**config.mk**
```make
export PLATFORM = ihp-sg13g2
export DESIGN_NAME = cpu_run_ctrl_flat
export DESIGN_NICKNAME = d
export VERILOG_FILES = /design/src/rtl/cpu_run_ctrl_pkg.sv /design/src/rtl/cpu_run_ctrl_if.sv /design/src/rtl/cpu_run_ctrl_trace.sv /design/src/rtl/cpu_run_ctrl.sv /design/src/flat_wrapper.sv
export SDC_FILE = /design/constraint.sdc
export NUM_CORES = 1
export LEC_CHECK = 0
export ABC_AREA = 1
export CAP_MARGIN = 25
export CORE_MARGIN = 25
export CORE_UTILIZATION = 42
export DETAILED_ROUTE_END_ITERATION = 12
export DONT_BUFFER_PORTS = 1
export HOLD_SLACK_MARGIN = 0.03
export PLACE_DENSITY = 0.66
export SYNTH_ARGS = -nofsm -noshare
export SYNTH_HDL_FRONTEND = slang
export SYNTH_HIERARCHICAL = 1
export SYNTH_SLANG_ARGS = --single-unit
```
**constraint.sdc**
```tcl
create_clock -name clk -period 2.85 [get_ports clk]
set_input_delay 0.855 -clock clk [delete_from_list [all_inputs] [get_ports clk]]
set_output_delay 0.855 -clock clk [all_outputs]
set_load 0.01 [all_outputs]
```
**src/rtl/cpu_run_ctrl_pkg.sv**
```systemverilog
// Shared widths, FSM state encoding and stop-cause codes for the run controller.
`ifndef CPU_RUN_CTRL_DEFS
`define CPU_RUN_CTRL_DEFS
`define ADDR_LEN 32
`define INSTR_LEN 32
`endif

package cpu_run_ctrl_pkg;

  typedef enum logic [1:0] {
    ST_IDLE  = 2'd0,
    ST_RESET = 2'd1,
    ST_RUN   = 2'd2,
    ST_DONE  = 2'd3
  } state_t;

  typedef enum logic [1:0] {
    STOP_NONE    = 2'd0,
    STOP_HALT    = 2'd1,
    STOP_TIMEOUT = 2'd2,
    STOP_STALL   = 2'd3
  } stop_t;

  // Coinciding stop conditions resolve HALT first, then STALL, then TIMEOUT.
  function automatic stop_t pick_stop(input logic halt, input logic stall);
    return halt ? STOP_HALT : (stall ? STOP_STALL : STOP_TIMEOUT);
  endfunction

endpackage

```
**src/rtl/cpu_run_ctrl_if.sv**
```systemverilog
// Control/observation bundle between a test harness (master) and the run controller (slave).
interface cpu_run_ctrl_if #(
  parameter int MAX_CYCLES  = 20,
  parameter int TRACE_DEPTH = 8
);
  localparam int CW = $clog2(MAX_CYCLES + 1);
  localparam int IW = $clog2(TRACE_DEPTH);

  // No valid/ready pairs here: start is a level sampled on each rising edge and
  // only acted on in IDLE or DONE; every other signal is a plain per-cycle value.
  logic                   start;
  logic [`ADDR_LEN-1:0]   pc;
  logic [`INSTR_LEN-1:0]  inst;
  logic                   core_rst;
  logic                   running;
  logic                   done;
  logic [1:0]             stop_cause;
  logic [CW-1:0]          cycle_cnt;
  logic [IW-1:0]          trace_idx;
  logic [`ADDR_LEN-1:0]   trace_pc;
  logic [IW:0]            trace_count;

  modport master (
    output start, pc, inst, trace_idx,
    input  core_rst, running, done, stop_cause, cycle_cnt, trace_pc, trace_count
  );

  modport slave (
    input  start, pc, inst, trace_idx,
    output core_rst, running, done, stop_cause, cycle_cnt, trace_pc, trace_count
  );
endinterface

```
**src/rtl/cpu_run_ctrl_trace.sv**
```systemverilog
// Circular PC trace buffer; read index is relative to the newest entry.
module pc_trace_buf #(
  parameter int WIDTH = 32,
  parameter int DEPTH = 8,
  parameter int IW    = $clog2(DEPTH)
) (
  input  logic             clk,
  input  logic             rst_n,
  input  logic             i_we,
  input  logic             i_clr,
  input  logic [WIDTH-1:0] i_wdata,
  input  logic [IW-1:0]    i_ridx,
  output logic [WIDTH-1:0] o_rdata,
  output logic [IW:0]      o_count
);
  logic [WIDTH-1:0] r_mem [DEPTH];
  logic [IW-1:0]    r_wptr;
  logic [IW:0]      r_count;
  logic [IW-1:0]    w_raddr;

  always_ff @(posedge clk) begin
    if (!rst_n || i_clr) begin
      r_wptr  <= '0;
      r_count <= '0;
    end else if (i_we) begin
      r_wptr <= r_wptr + 1'b1;
      if (r_count != (IW+1)'(DEPTH)) r_count <= r_count + 1'b1;
    end
  end

  always_ff @(posedge clk) begin
    if (i_we) r_mem[r_wptr] <= i_wdata;
  end

  // DEPTH is a power of two, so the subtraction wraps onto the ring.
  assign w_raddr = r_wptr - i_ridx - 1'b1;
  assign o_rdata = ({1'b0, i_ridx} < r_count) ? r_mem[w_raddr] : '0;
  assign o_count = r_count;
endmodule

```
**src/rtl/cpu_run_ctrl.sv**
```systemverilog
// Drives a CPU core through reset and a bounded run, stopping on halt, stall or timeout.
module cpu_run_ctrl
  import cpu_run_ctrl_pkg::*;
#(
  parameter int          RST_CYCLES  = 2,
  parameter int          MAX_CYCLES  = 20,
  parameter int          STALL_LIMIT = 4,
  parameter int          TRACE_DEPTH = 8,
  parameter logic [31:0] HALT_INST   = 32'h0000006F
) (
  input  logic           clk,
  input  logic           rst_n,
  cpu_run_ctrl_if.slave  bus,
  output state_t         o_dbg_state
);
  localparam int CW = $clog2(MAX_CYCLES + 1);
  localparam int SW = $clog2(STALL_LIMIT + 1);
  localparam int RW = $clog2(RST_CYCLES + 1);

  state_t               r_state;
  stop_t                r_stop_cause;
  logic                 r_core_rst;
  logic                 r_running;
  logic                 r_done;
  logic [CW-1:0]        r_cycle_cnt;
  logic [SW-1:0]        r_stall_cnt;
  logic [RW-1:0]        r_rst_cnt;
  logic [`ADDR_LEN-1:0] r_prev_pc;
  logic                 r_prev_valid;

  logic w_clr, w_run, w_same, w_halt, w_stall, w_timeout;

  assign w_clr     = bus.start && (r_state == ST_IDLE || r_state == ST_DONE);
  assign w_run     = (r_state == ST_RUN);
  assign w_same    = r_prev_valid && (bus.pc == r_prev_pc);
  assign w_halt    = (bus.inst == HALT_INST);
  // Stall fires on the STALL_LIMIT-th consecutive cycle at one PC, i.e. when
  // this repeat takes the counter to STALL_LIMIT-1.
  assign w_stall   = w_same && (r_stall_cnt == SW'(STALL_LIMIT - 2));
  assign w_timeout = (r_cycle_cnt == CW'(MAX_CYCLES - 1));

  always_ff @(posedge clk) begin
    if (!rst_n) begin
      r_state      <= ST_IDLE;
      r_stop_cause <= STOP_NONE;
      r_core_rst   <= 1'b1;
      r_running    <= 1'b0;
      r_done       <= 1'b0;
      r_cycle_cnt  <= '0;
      r_stall_cnt  <= '0;
      r_rst_cnt    <= '0;
      r_prev_pc    <= '0;
      r_prev_valid <= 1'b0;
    end else if (w_clr) begin
      r_state      <= ST_RESET;
      r_stop_cause <= STOP_NONE;
      r_core_rst   <= 1'b1;
      r_running    <= 1'b0;
      r_done       <= 1'b0;
      r_cycle_cnt  <= '0;
      r_stall_cnt  <= '0;
      r_rst_cnt    <= '0;
      r_prev_valid <= 1'b0;
    end else begin
      case (r_state)
        ST_RESET: begin
          if (r_rst_cnt == RW'(RST_CYCLES - 1)) begin
            r_state    <= ST_RUN;
            r_core_rst <= 1'b0;
            r_running  <= 1'b1;
          end else begin
            r_rst_cnt <= r_rst_cnt + 1'b1;
          end
        end
        ST_RUN: begin
          r_cycle_cnt  <= r_cycle_cnt + 1'b1;
          r_prev_pc    <= bus.pc;
          r_prev_valid <= 1'b1;
          r_stall_cnt  <= w_same ? r_stall_cnt + 1'b1 : '0;
          if (w_halt || w_stall || w_timeout) begin
            r_state      <= ST_DONE;
            r_running    <= 1'b0;
            r_done       <= 1'b1;
            r_stop_cause <= pick_stop(w_halt, w_stall);
          end
        end
        default: ;
      endcase
    end
  end

  pc_trace_buf #(
    .WIDTH (`ADDR_LEN),
    .DEPTH (TRACE_DEPTH)
  ) u_trace (
    .clk     (clk),
    .rst_n   (rst_n),
    .i_we    (w_run),
    .i_clr   (w_clr),
    .i_wdata (bus.pc),
    .i_ridx  (bus.trace_idx),
    .o_rdata (bus.trace_pc),
    .o_count (bus.trace_count)
  );

  assign bus.core_rst   = r_core_rst;
  assign bus.running    = r_running;
  assign bus.done       = r_done;
  assign bus.stop_cause = r_stop_cause;
  assign bus.cycle_cnt  = r_cycle_cnt;
  assign o_dbg_state    = r_state;
endmodule
```
**src/flat_wrapper.sv**
```systemverilog
// flat-port wrapper written by rule: the top's interface ports become plain ports
module cpu_run_ctrl_flat import cpu_run_ctrl_pkg::*;
#(
  parameter int          RST_CYCLES  = 2,
  parameter int          MAX_CYCLES  = 20,
  parameter int          STALL_LIMIT = 4,
  parameter int          TRACE_DEPTH = 8,
  parameter logic [31:0] HALT_INST   = 32'h0000006F
)
  (clk, rst_n, o_dbg_state, bus_start, bus_pc, bus_inst, bus_trace_idx, bus_core_rst, bus_running, bus_done, bus_stop_cause, bus_cycle_cnt, bus_trace_pc, bus_trace_count);
  cpu_run_ctrl_if #(.MAX_CYCLES(MAX_CYCLES), .TRACE_DEPTH(TRACE_DEPTH)) bus_i ();
  input  logic clk;
  input  logic rst_n;
  output state_t o_dbg_state;
  input wire logic [$bits(bus_i.start)-1:0] bus_start;
  input wire logic [$bits(bus_i.pc)-1:0] bus_pc;
  input wire logic [$bits(bus_i.inst)-1:0] bus_inst;
  input wire logic [$bits(bus_i.trace_idx)-1:0] bus_trace_idx;
  output wire logic [$bits(bus_i.core_rst)-1:0] bus_core_rst;
  output wire logic [$bits(bus_i.running)-1:0] bus_running;
  output wire logic [$bits(bus_i.done)-1:0] bus_done;
  output wire logic [$bits(bus_i.stop_cause)-1:0] bus_stop_cause;
  output wire logic [$bits(bus_i.cycle_cnt)-1:0] bus_cycle_cnt;
  output wire logic [$bits(bus_i.trace_pc)-1:0] bus_trace_pc;
  output wire logic [$bits(bus_i.trace_count)-1:0] bus_trace_count;
  assign bus_i.start = bus_start;
  assign bus_i.pc = bus_pc;
  assign bus_i.inst = bus_inst;
  assign bus_i.trace_idx = bus_trace_idx;
  assign bus_core_rst = bus_i.core_rst;
  assign bus_running = bus_i.running;
  assign bus_done = bus_i.done;
  assign bus_stop_cause = bus_i.stop_cause;
  assign bus_cycle_cnt = bus_i.cycle_cnt;
  assign bus_trace_pc = bus_i.trace_pc;
  assign bus_trace_count = bus_i.trace_count;
  cpu_run_ctrl #(.RST_CYCLES(RST_CYCLES), .MAX_CYCLES(MAX_CYCLES), .STALL_LIMIT(STALL_LIMIT), .TRACE_DEPTH(TRACE_DEPTH), .HALT_INST(HALT_INST)) u_core (.clk(clk), .rst_n(rst_n), .bus(bus_i), .o_dbg_state(o_dbg_state));
endmodule
```
# ---- Word level (Yosys, flattened, before mapping)
# Memory sizes are Yosys's and may differ from the RTL's.
# Index checks and enable logic that the tools add are counted.
# Widths: inputs -> output; s select.
dict set report word_totals {
  ff_bits 57
  latchBits 0
  ram_bits 256
  romBits 0
  output_inout_bits 48
  elab_cells 70
  mem_count 1
}
dict set report classes {
  n_addsub 7
  mul 0
  n_div 0
  magnitude_cmp 1
  eq_ne 13
  shift 0
  mux 13
  n_bitwise 3
  reduce_logical 19
}
# name words width read_ports rd_clocked_by_memory_dff wr line_no
set mem_list {}
lappend mem_list {u_core.u_trace.r_mem 8 32 1 0 1 cpu_run_ctrl_trace.sv:16} ;# logic [WIDTH-1:0] r_mem [DEPTH];
# op n
set op_table {}
lappend op_table {{$eq 32x32->1} 1}
lappend op_table {{$eq 32x7->1 const B} 1}
lappend op_table {{$mux 32} 1}
lappend op_table {{$reduce_and 2->1} 5}
lappend op_table {{$add 3x1->3 const B} 2}
lappend op_table {{$mux 1} 6}
lappend op_table {{$mux 2} 3}
lappend op_table {{$reduce_and 3->1} 2}
lappend op_table {{$add 5x1->5 const B} 1}
lappend op_table {{$eq 5x5->1 const B} 1}
lappend op_table {{$add 4x1->4 const B} 1}
lappend op_table {{$eq 2x1->1 const B} 2}
lappend op_table {{$eq 2x2->1 const B} 2}
lappend op_table {{$logic_or 1x1->1} 4}
lappend op_table {{$lt 3x4->1} 1}
lappend op_table {{$ne 2x1->1 const B} 2}
lappend op_table {{$ne 4x4->1 const B} 1}
lappend op_table {{$pmux 2 s2} 1}
lappend op_table {{$eq 3x2->1 const B} 1}
lappend op_table {{$logic_and 1x1->1} 3}
lappend op_table {{$mux 3} 1}
lappend op_table {{$ne 3x1->1 const B} 1}
lappend op_table {{$ne 3x2->1 const B} 1}
lappend op_table {{$not 1->1} 3}
lappend op_table {{other kinds (9)} 9}

# ---- Longest topological paths before layout
# Gate-level depths: netlist of run 1.
dict set report logic_depth {
  depth_word 8
  depth_mapped 15
}

# ---- Cells and area by module
# The synthesis of run 1 kept the hierarchy.
# module n_inst cells_each area_each_um2 seq_area_each_um2
set modules_own_cells {}
lappend modules_own_cells {pc_trace_buf 1 1602 25446.9 12884.1}
lappend modules_own_cells {cpu_run_ctrl 1 421 5526.7 2449.4}

# ---- Worst setup path after synthesis of run 1
# OpenSTA, ideal clock, no wires.
dict set report synth_timing {
  kind {input -> output}
  from {input bus_trace_idx[2]}
  to {output bus_trace_pc[11]}
  arrival_ns 1.731
  setup_slack_ns 0.264
  path_stages 11
  n_path_buf 3
  path_cell_list {xor2_1 > inv_2 > nand2_2 > buf_8 > nand2_2 > buf_16 > buf_16 > nand2b_2 > nand3_1 > nand3_1 > nor2b_2}
}
dict set report synth_between {
  elab_chain_len 4
}
# item line_no
set synth_rtl {}
lappend synth_rtl {{start, declared} flat_wrapper.sv:18} ;# input wire logic [$bits(bus_i.trace_idx)-1:0] bus_trace_idx;
lappend synth_rtl {{$sub 3x3->3} cpu_run_ctrl_trace.sv:36} ;# assign w_raddr = r_wptr - i_ridx - 1'b1;
lappend synth_rtl {{$sub 3x1->3} cpu_run_ctrl_trace.sv:36}
lappend synth_rtl {{$mem_v2 8x32} n/a}
lappend synth_rtl {{$mux 32 *} cpu_run_ctrl_trace.sv:37} ;# assign o_rdata = ({1'b0, i_ridx} < r_count) ? r_mem[w_raddr] : '0;
lappend synth_rtl {{end, declared} flat_wrapper.sv:24} ;# output wire logic [$bits(bus_i.trace_pc)-1:0] bus_trace_pc;
# Every way passes the cells marked *; elsewhere a longest branch is shown, timed or not.

# ---- Worst setup path after layout of run 1
dict set report layout_timing {
  from {input bus_trace_idx[2]}
  to {output bus_trace_pc[0]}
}
# Same word-level chain as after synthesis.

==> results of run 1 <==
[worst max-delay path, cell delays in order]
cell	delay [ns]
xor2_1	0.08
buf_2	0.11
xnor2_1	0.14
buf_8	0.14
buf_2	0.12
buf_1	0.14
nand2b_1	0.07
nand3_1	0.05
nand3_1	0.08
nor2b_2	0.11
[per-layer routing]
layer / wire length, um / vias to the layer above / share of wire, % / global-route usage [%]
Metal2: 34600 / 6398 / 54 / 19.9
Metal1: - / 7304 / - / -
Metal4: 1880 / 0 / 2.9 / 0.206
Metal3: 27700 / 278 / 43 / 12.8
Metal5: 0 / - / 0 / 0
[layout make-up]
cell class                 count  area (um2)  share of cell area (%)
sequential                   313       15300                    43.2
multi-input combinational   1377       12600                    35.5
tie                          313        2270                    6.40
clock buffer                  50        2070                    5.84
timing repair buffer         203        2050                    5.78
inverter                     202        1150                    3.25
clock inverter                 1        5.44                  0.0153
[power by group]
part | total [W] | internal, W | switching (W)
clock network | 0.00361 | 0.00232 | 0.00129
logic | 0.000802 | 0.000398 | 0.000404
registers | 0.00606 | 0.00595 | 0.000102
total | 0.0105 | 0.00867 | 0.00179
[worst max path at each step]
stage / cells after the start / end
CTS: 10 / bus_trace_pc[21]
finish: 10 / bus_trace_pc[0]
floorplan: 11 / bus_trace_pc[11]
detailed placement: 10 / bus_trace_pc[21]
global route: 13 / bus_trace_pc[5]
global placement: 8 / bus_trace_pc[5]
[stage by stage]
stage          setup WS (ns)  std cells
5_1_grt             -0.00820       2459
4_1_cts              0.00800       2456
6_report              0.0961       2459
3_5_place_dp          0.0121       2405
2_1_floorplan          0.264       2334
3_3_place_gp          0.0221       2405
[logic make-up after synthesis]
family	count (synthesis)	share of synthesized area (%)
AO/OA/AOI/OAI	350	10.3
XOR/XNOR	15	0.703
buffers and inverters	331	9.72
flip-flops	313	49.5
other	2	0.0469
AND/OR/NAND/NOR	1012	29.7
[cells in the final DEF, fill, tap and decap left out]
cell and count:
a21o_1 1, a21oi_1 46, a21oi_2 1, a221oi_1 1, a22oi_1 1, and2_1 1
buf_1 129, buf_16 41, buf_2 36, buf_4 12, buf_8 35, dfrbpq_1 313
inv_1 182, inv_2 17, inv_4 4, nand2_1 347, nand2_2 60, nand2b_1 60
nand2b_2 106, nand3_1 237, nand3b_1 2, nand4_1 8, nor2_1 108, nor2_2 4
nor2b_1 19, nor2b_2 33, nor3_1 16, nor4_1 9, o21ai_1 300, or2_1 2
tiehi 313, xnor2_1 10, xor2_1 5
[timing repair]
action / in CTS / in global routing
setup buffers: 0 / 3
gates resized for setup: 0 / 29
endpoints found under the setup margin: 0 / 32
[sequential cells by signal (all words and copies together), names as in the netlist]
| signal | count |
|---|---|
| u_core/bus.done | 1 |
| u_core/u_trace/r_mem | 256 |
| u_core/bus.stop_cause | 2 |
| u_core/o_dbg_state | 2 |
| u_core/bus.cycle_cnt | 5 |
| u_core/u_trace/o_count | 4 |
| u_core/r_stall_cnt | 3 |
| u_core/r_prev_valid | 1 |
| u_core/bus.running | 1 |
| u_core/bus.core_rst | 1 |
| u_core/u_trace/r_wptr | 3 |
| u_core/r_rst_cnt | 2 |
| u_core/r_prev_pc | 32 |
==> results.md, run 1 <==
* Status: complete, no violations
* Total of max-cap violations at 0
* Fin util at 48.9%
* Crit Path Class: in2out
* Clock Sink Count at 313
* CP Launch Point: bus_trace_idx[2]
* CP Max Fanout at 7
* Area leader, netlist: dfrbpq_1
* Antenna diode count at 0
* Primary FF master, synth: dfrbpq_1
* Area growth syn-to-layout at 14.6%
* Post-synth cell types at 33
* Total power at 0.0105 W
* Largest net degree at the start of global routing at 35
* Die area at 103000 um2
* Longest Clk Path Bufs at 3
* Post-synth top cells: 347 x nand2_1, 313 x dfrbpq_1, 300 x o21ai_1
* Area share of the largest cell type after synthesis at 49.5%
* GPL Wtd Cong at 0.472
* Later-pin clock latency in the skew report at 0.32 ns
* Synth top area cells: dfrbpq_1 50%, o21ai_1 8.8%, nand2_1 8.1%
* Post-DP Area at 33200 um2
* Most frequent cell after synthesis: nand2_1
* Root Driver: buf_8
* Max Clock Freq at 363 MHz
* I/O Buffers at 0
* Count of final hold-check violations at 0
* Pwr dens at just under 300 nW/um2
* Global-route usage over all layers at 8.05%
* Gate Count Post-Synth at 2023
* Vias in the first global route at 14113
* Final Cycle Share at 96.6%
* Fin area at approximately 36000 um2
* Reg-to-Reg End: u_core/u_trace/r_mem[6][21]
* # setup viols final at 0
* Critical path launch point type: input port
* Io pins at 118
* Hold Buf Count CTS at 0
* RSZ-0062 raised after global routing: yes
* Clock skew at 0.00639 ns
* Leak at 2520 nW
* Num CTS Buffers at 49
* First-pass GRT wire length at between 90000 and 100000 um
* Yosys reg bits at 313
* Routed via count at 13980
* Sequential share of the synthesized area at 49.5%
* Starting Density at between 40% and 50%
* WHS Path Cells at 2
* Worst min-delay path category: reg2reg
* # H-tree levels at 3
* Fillcell total at 4295
* Crit end category: output port
* Reg2reg setup slack at 1.13 ns
* 1st-iter DRT viols at 813
* Syn_area_per_cell at around 15 um2
* HPWL Detailed at 50600 um
* Fraction of layout cells with a size suffix above 1 at 14.2%
* Total gr overflow at 0
* CTS tree: built
* Avg Vias per Cell at 5.69
* Final min period at 2.75 ns
* Worst r2r src: u_core/o_dbg_state[1]
* Min Hold Slack at roughly 0.28 ns
* # rows at 71
* Hold path start: u_core/u_trace/r_mem[4][27]
* Mapped cell area at 31000 um2
* Crit path required time at roughly 2.0 ns
* CP Data Arrival Time at 1.90 ns
* Worst Hold End: u_core/u_trace/r_mem[4][27]
* Worst-path clk slew at 0.03 ns
* Worst-Margin Slew at 0.521 ns
* Max-fanout violation count at 0
* DIE WIDTH at 322 um
* Die Y at 322 um
* Slew HR at 79.2%
* Post-DRT Antenna Nets at 0
* Final wirelength at 64100 um
* Initial antenna violation count at 0
* Drt wl/cell at 26.1 um
* Drt first pass iters at 5
* NumNets Final at roughly 2500
* Setup TNS Final at 0 ns
* Well Taps at 0
* Core ar. at 72700 um2
* Synth Warn # at 5
* Max-slew violation count at 0
* Cell depth of the worst flop-to-flop path at 9
* # DRC at 0
* Maximum VDD drop at 4.77 mV
(Power assumes the default switching activity.)
==> run 2, diff against run 1 <==
Settings changed: CORE_MARGIN 25 to 35.
==> run 2 against run 1 <==
  * Core utilization decreased by 0.12 points
  * Highest routed layer unchanged
  * Count of clock-buffer cells in the layout stayed put
  * Die area is 13% higher
  * Worst hold slack lost 0.00067 ns
  * Critical path type unchanged
  * First-iteration DRC count grew 0.25%
  * Sequential power is essentially flat
  * Routed wire length grew 1.4%
  * Final area about the same
  * Global-route usage decreased by 0.89 points
==> results.md, run 2 (synthesis results as in run 1) <==
* Fin area at 35500 um2 (about the same)
* Clock skew at 0.00611 ns (was 0.00639 ns)
* Max reg flops at 256 (unchanged)
* CP Launch Point: bus_trace_idx[2] (unchanged)
* Die Y at 342 um (was 322 um)
* Total power at 0.0105 W (about the same)
* Vias in the first global route at 14098 (was 14113)
* Num CTS Buffers at 49 (unchanged)
* Post-DP Area at 33200 um2 (about the same)
* Min Hold Slack at 0.283 ns (was 0.284 ns)
* Max Clock Freq at 359 MHz (was 363 MHz)
* Max-slew violation count at 0 (unchanged)
* Metal4 WL at 2060 um (was 1880 um)
* Commonest non-fill, non-tap cells in the layout: 346 x nand2_1, 313 x dfrbpq_1, 313 x tiehi (was 347 x nand2_1, 313 x dfrbpq_1, 313 x tiehi)
* Worst min-delay path category: reg2reg (unchanged)
* Later-pin clock latency in the skew report at 0.31 ns (was 0.32 ns)
* CP Max Fanout at 7 (unchanged)
* Worst-Margin Slew at 0.512 ns (was 0.521 ns)
* Critical path launch point type: input port (unchanged)
* Total gr overflow at 0 (unchanged)
* Routed via count at 14053 (was 13980)
* # H-tree levels at 3 (unchanged)
* DRT Metal2 WL at 35300 um (was 34600 um)
* Hold path start: u_core/r_rst_cnt[1] (was u_core/u_trace/r_mem[4][27])
* Dpl cells at 2398 (was 2405)
* 1st-iter DRT viols at 815 (was 813)
* Die area at 117000 um2 (was 103000 um2)
* # DRC at 0 (unchanged)
* Clock Sink Count at 313 (unchanged)
* CP max stage cell: xor2_1 (was xnor2_1)
* Worst-path clk slew at 0.03 ns (about the same)
* Sw power at 0.00180 W (was 0.00179 W)
* # rows at 71 (unchanged)
* Grt Metal4 use at 0.261% (was 0.206%)
* Clock power frac at 34.5% (about the same)
* Root Driver: buf_8 (unchanged)
* Starting Density at 42.6% (about the same)
* Pwr dens at 295 nW/um2 (about the same)
* Largest net degree at the start of global routing at 35 (unchanged)
* Reg2reg setup slack at 1.00 ns (was 1.13 ns)
* Flop pwr share at 57.9% (about the same)
* CP Data Arrival Time at 1.93 ns (was 1.90 ns)
* Final wirelength at 65100 um (was 64100 um)
* Status: complete, no violations (unchanged)
* WL Metal3 at 27700 um (about the same)
* Slew HR at 79.6% (was 79.2%)
* Longest Clk Path Bufs at 3 (unchanged)
* Count of final hold-check violations at 0 (unchanged)
* Final Non-Filler Cells at 2452 (was 2459)
* # setup viols final at 0 (unchanged)
* Cell Chain, Critical Path: xor2_1, buf_2, nand2_2, buf_2, buf_4, buf_2, nand3_1, nand3_1, nand3_1, nand2_2, nor2b_2 (was xor2_1, buf_2, xnor2_1, buf_8, buf_2, buf_1, nand2b_1, nand3_1, nand3_1, nor2b_2)
* I/O Buffers at 0 (unchanged)
* Area growth syn-to-layout at 14.5% (was 14.6%)
* Io pins at 118 (unchanged)
* Gr busiest metal: Metal2 (unchanged)
* Final min period at 2.79 ns (was 2.75 ns)
* CTS tree: built (unchanged)
* Switching share of total power at 17.2% (was 17.1%)
* GPL Wtd Cong at 0.485 (was 0.472)
* Top reg by flops: u_core/u_trace/r_mem (unchanged)
* Avg Vias per Cell at 5.73 (was 5.69)
* P_int at 0.00866 W (was 0.00867 W)
* Metal2 Usage GRT at 17.6% (was 19.9%)
* Post-DRT Antenna Nets at 0 (unchanged)
* DIE WIDTH at 342 um (was 322 um)
* First-pass GRT wire length at 99000 um (was 97600 um)
* Well Taps at 0 (unchanged)
* Drt first pass iters at 5 (unchanged)
* Global-route usage over all layers at 7.15% (was 8.05%)
* Worst r2r src: u_core/o_dbg_state[1] (unchanged)
* HPWL Detailed at 51500 um (was 50600 um)
* Max-fanout violation count at 0 (unchanged)
* Crit Path Class: in2out (unchanged)
* Total of max-cap violations at 0 (unchanged)
* Fraction of layout cells with a size suffix above 1 at 14.1% (was 14.2%)
* Drt wl/cell at 26.5 um (was 26.1 um)
* CP max stage delay at 0.18 ns (was 0.14 ns)
* Crit path required time at 2.00 ns (about the same)
* Final Cycle Share at 97.8% (was 96.6%)
* Antenna diode count at 0 (unchanged)
* Crit end category: output port (unchanged)
* Gate power share at 7.6% (was 7.7%)
* GR Layer Usage Metal3 at 11.3% (was 12.8%)
* Most common cell after layout, fill and taps aside: nand2_1 (unchanged)
* Leak at 2530 nW (was 2520 nW)
* Core ar. at 72800 um2 (was 72700 um2)
* NumNets Final at 2522 (was 2529)
* Initial antenna violation count at 0 (unchanged)
* Maximum VDD drop at 8.40 mV (was 4.77 mV)
* Hold Buf Count CTS at 0 (unchanged)
[run 2: cell count changes in the layout (fill, tap and decap cells not counted)]
cell and delta:
buf_1 -2, buf_2 -8, buf_4 +2, buf_8 +1, nand2_1 -1, nand2_2 +1, nor2_1 -1, nor2_2 +1
[run 2: worst paths after layout]
path,end,cells past startpoint
worst max register to register,u_core/u_trace/r_mem[5][18],9
worst max-delay path,bus_trace_pc[21],11
worst min register to register,u_core/r_rst_cnt[1],2
worst min-delay path,u_core/r_rst_cnt[1],2
[run 2: timing repair]
action | 4_1_cts | 5_1_grt
setup buffers | 1 | 2
pin swaps | 1 | 8
endpoints found under the hold margin | 0 | 0
setup endpoints to repair | 8 | 32
gates resized for setup | 0 | 27
[run 2: critical path, delay by kind of cell]
family        cells  cell delay (ns)
buf+inv           4             0.49
xor+xnor          1             0.18
simple gates      6             0.40
[run 2: through the flow]
step / TNS, ns / util, % / setup WS, ns
2_1_floorplan: 0 / - / 0.264
3_3_place_gp: 0 / 45.7 / 0.00633
3_5_place_dp: -0.00799 / 45.7 / -0.00675
4_1_cts: 0 / 48.5 / 0.0256
5_1_grt: -0.00195 / 48.7 / -0.000810
6_report: 0 / 48.7 / 0.0627
[run 2: power by group through the flow]
stage	clock network [W]	registers [W]	logic, W
floorplan	0	0.00606	0.000667
global placement	0	0.00609	0.000750
detailed placement	0	0.00610	0.000770
CTS	0.00364	0.00606	0.000773
global route	0.00380	0.00608	0.000884
finish	0.00361	0.00606	0.000793
[run 2: final cells by class]
| cell class | instances | area, um2 |
|---|---|---|
| repair buffers | 196 | 2020 |
| flip-flops and latches | 313 | 15300 |
| inverters | 202 | 1150 |
| clock inverters | 1 | 5.44 |
| multi-input cells | 1377 | 12600 |
| tie cells | 313 | 2270 |
| clock buffers | 50 | 2070 |
| fillers | 4270 | 37300 |
[run 2: layer usage]
| layer | part of all wire [%] | vias to the layer above |
|---|---|---|
| Metal3 | 43 | 263 |
| Metal2 | 54 | 6491 |
| Metal5 | 0 | - |
| Metal1 | - | 7299 |
| Metal4 | 3.2 | 0 |
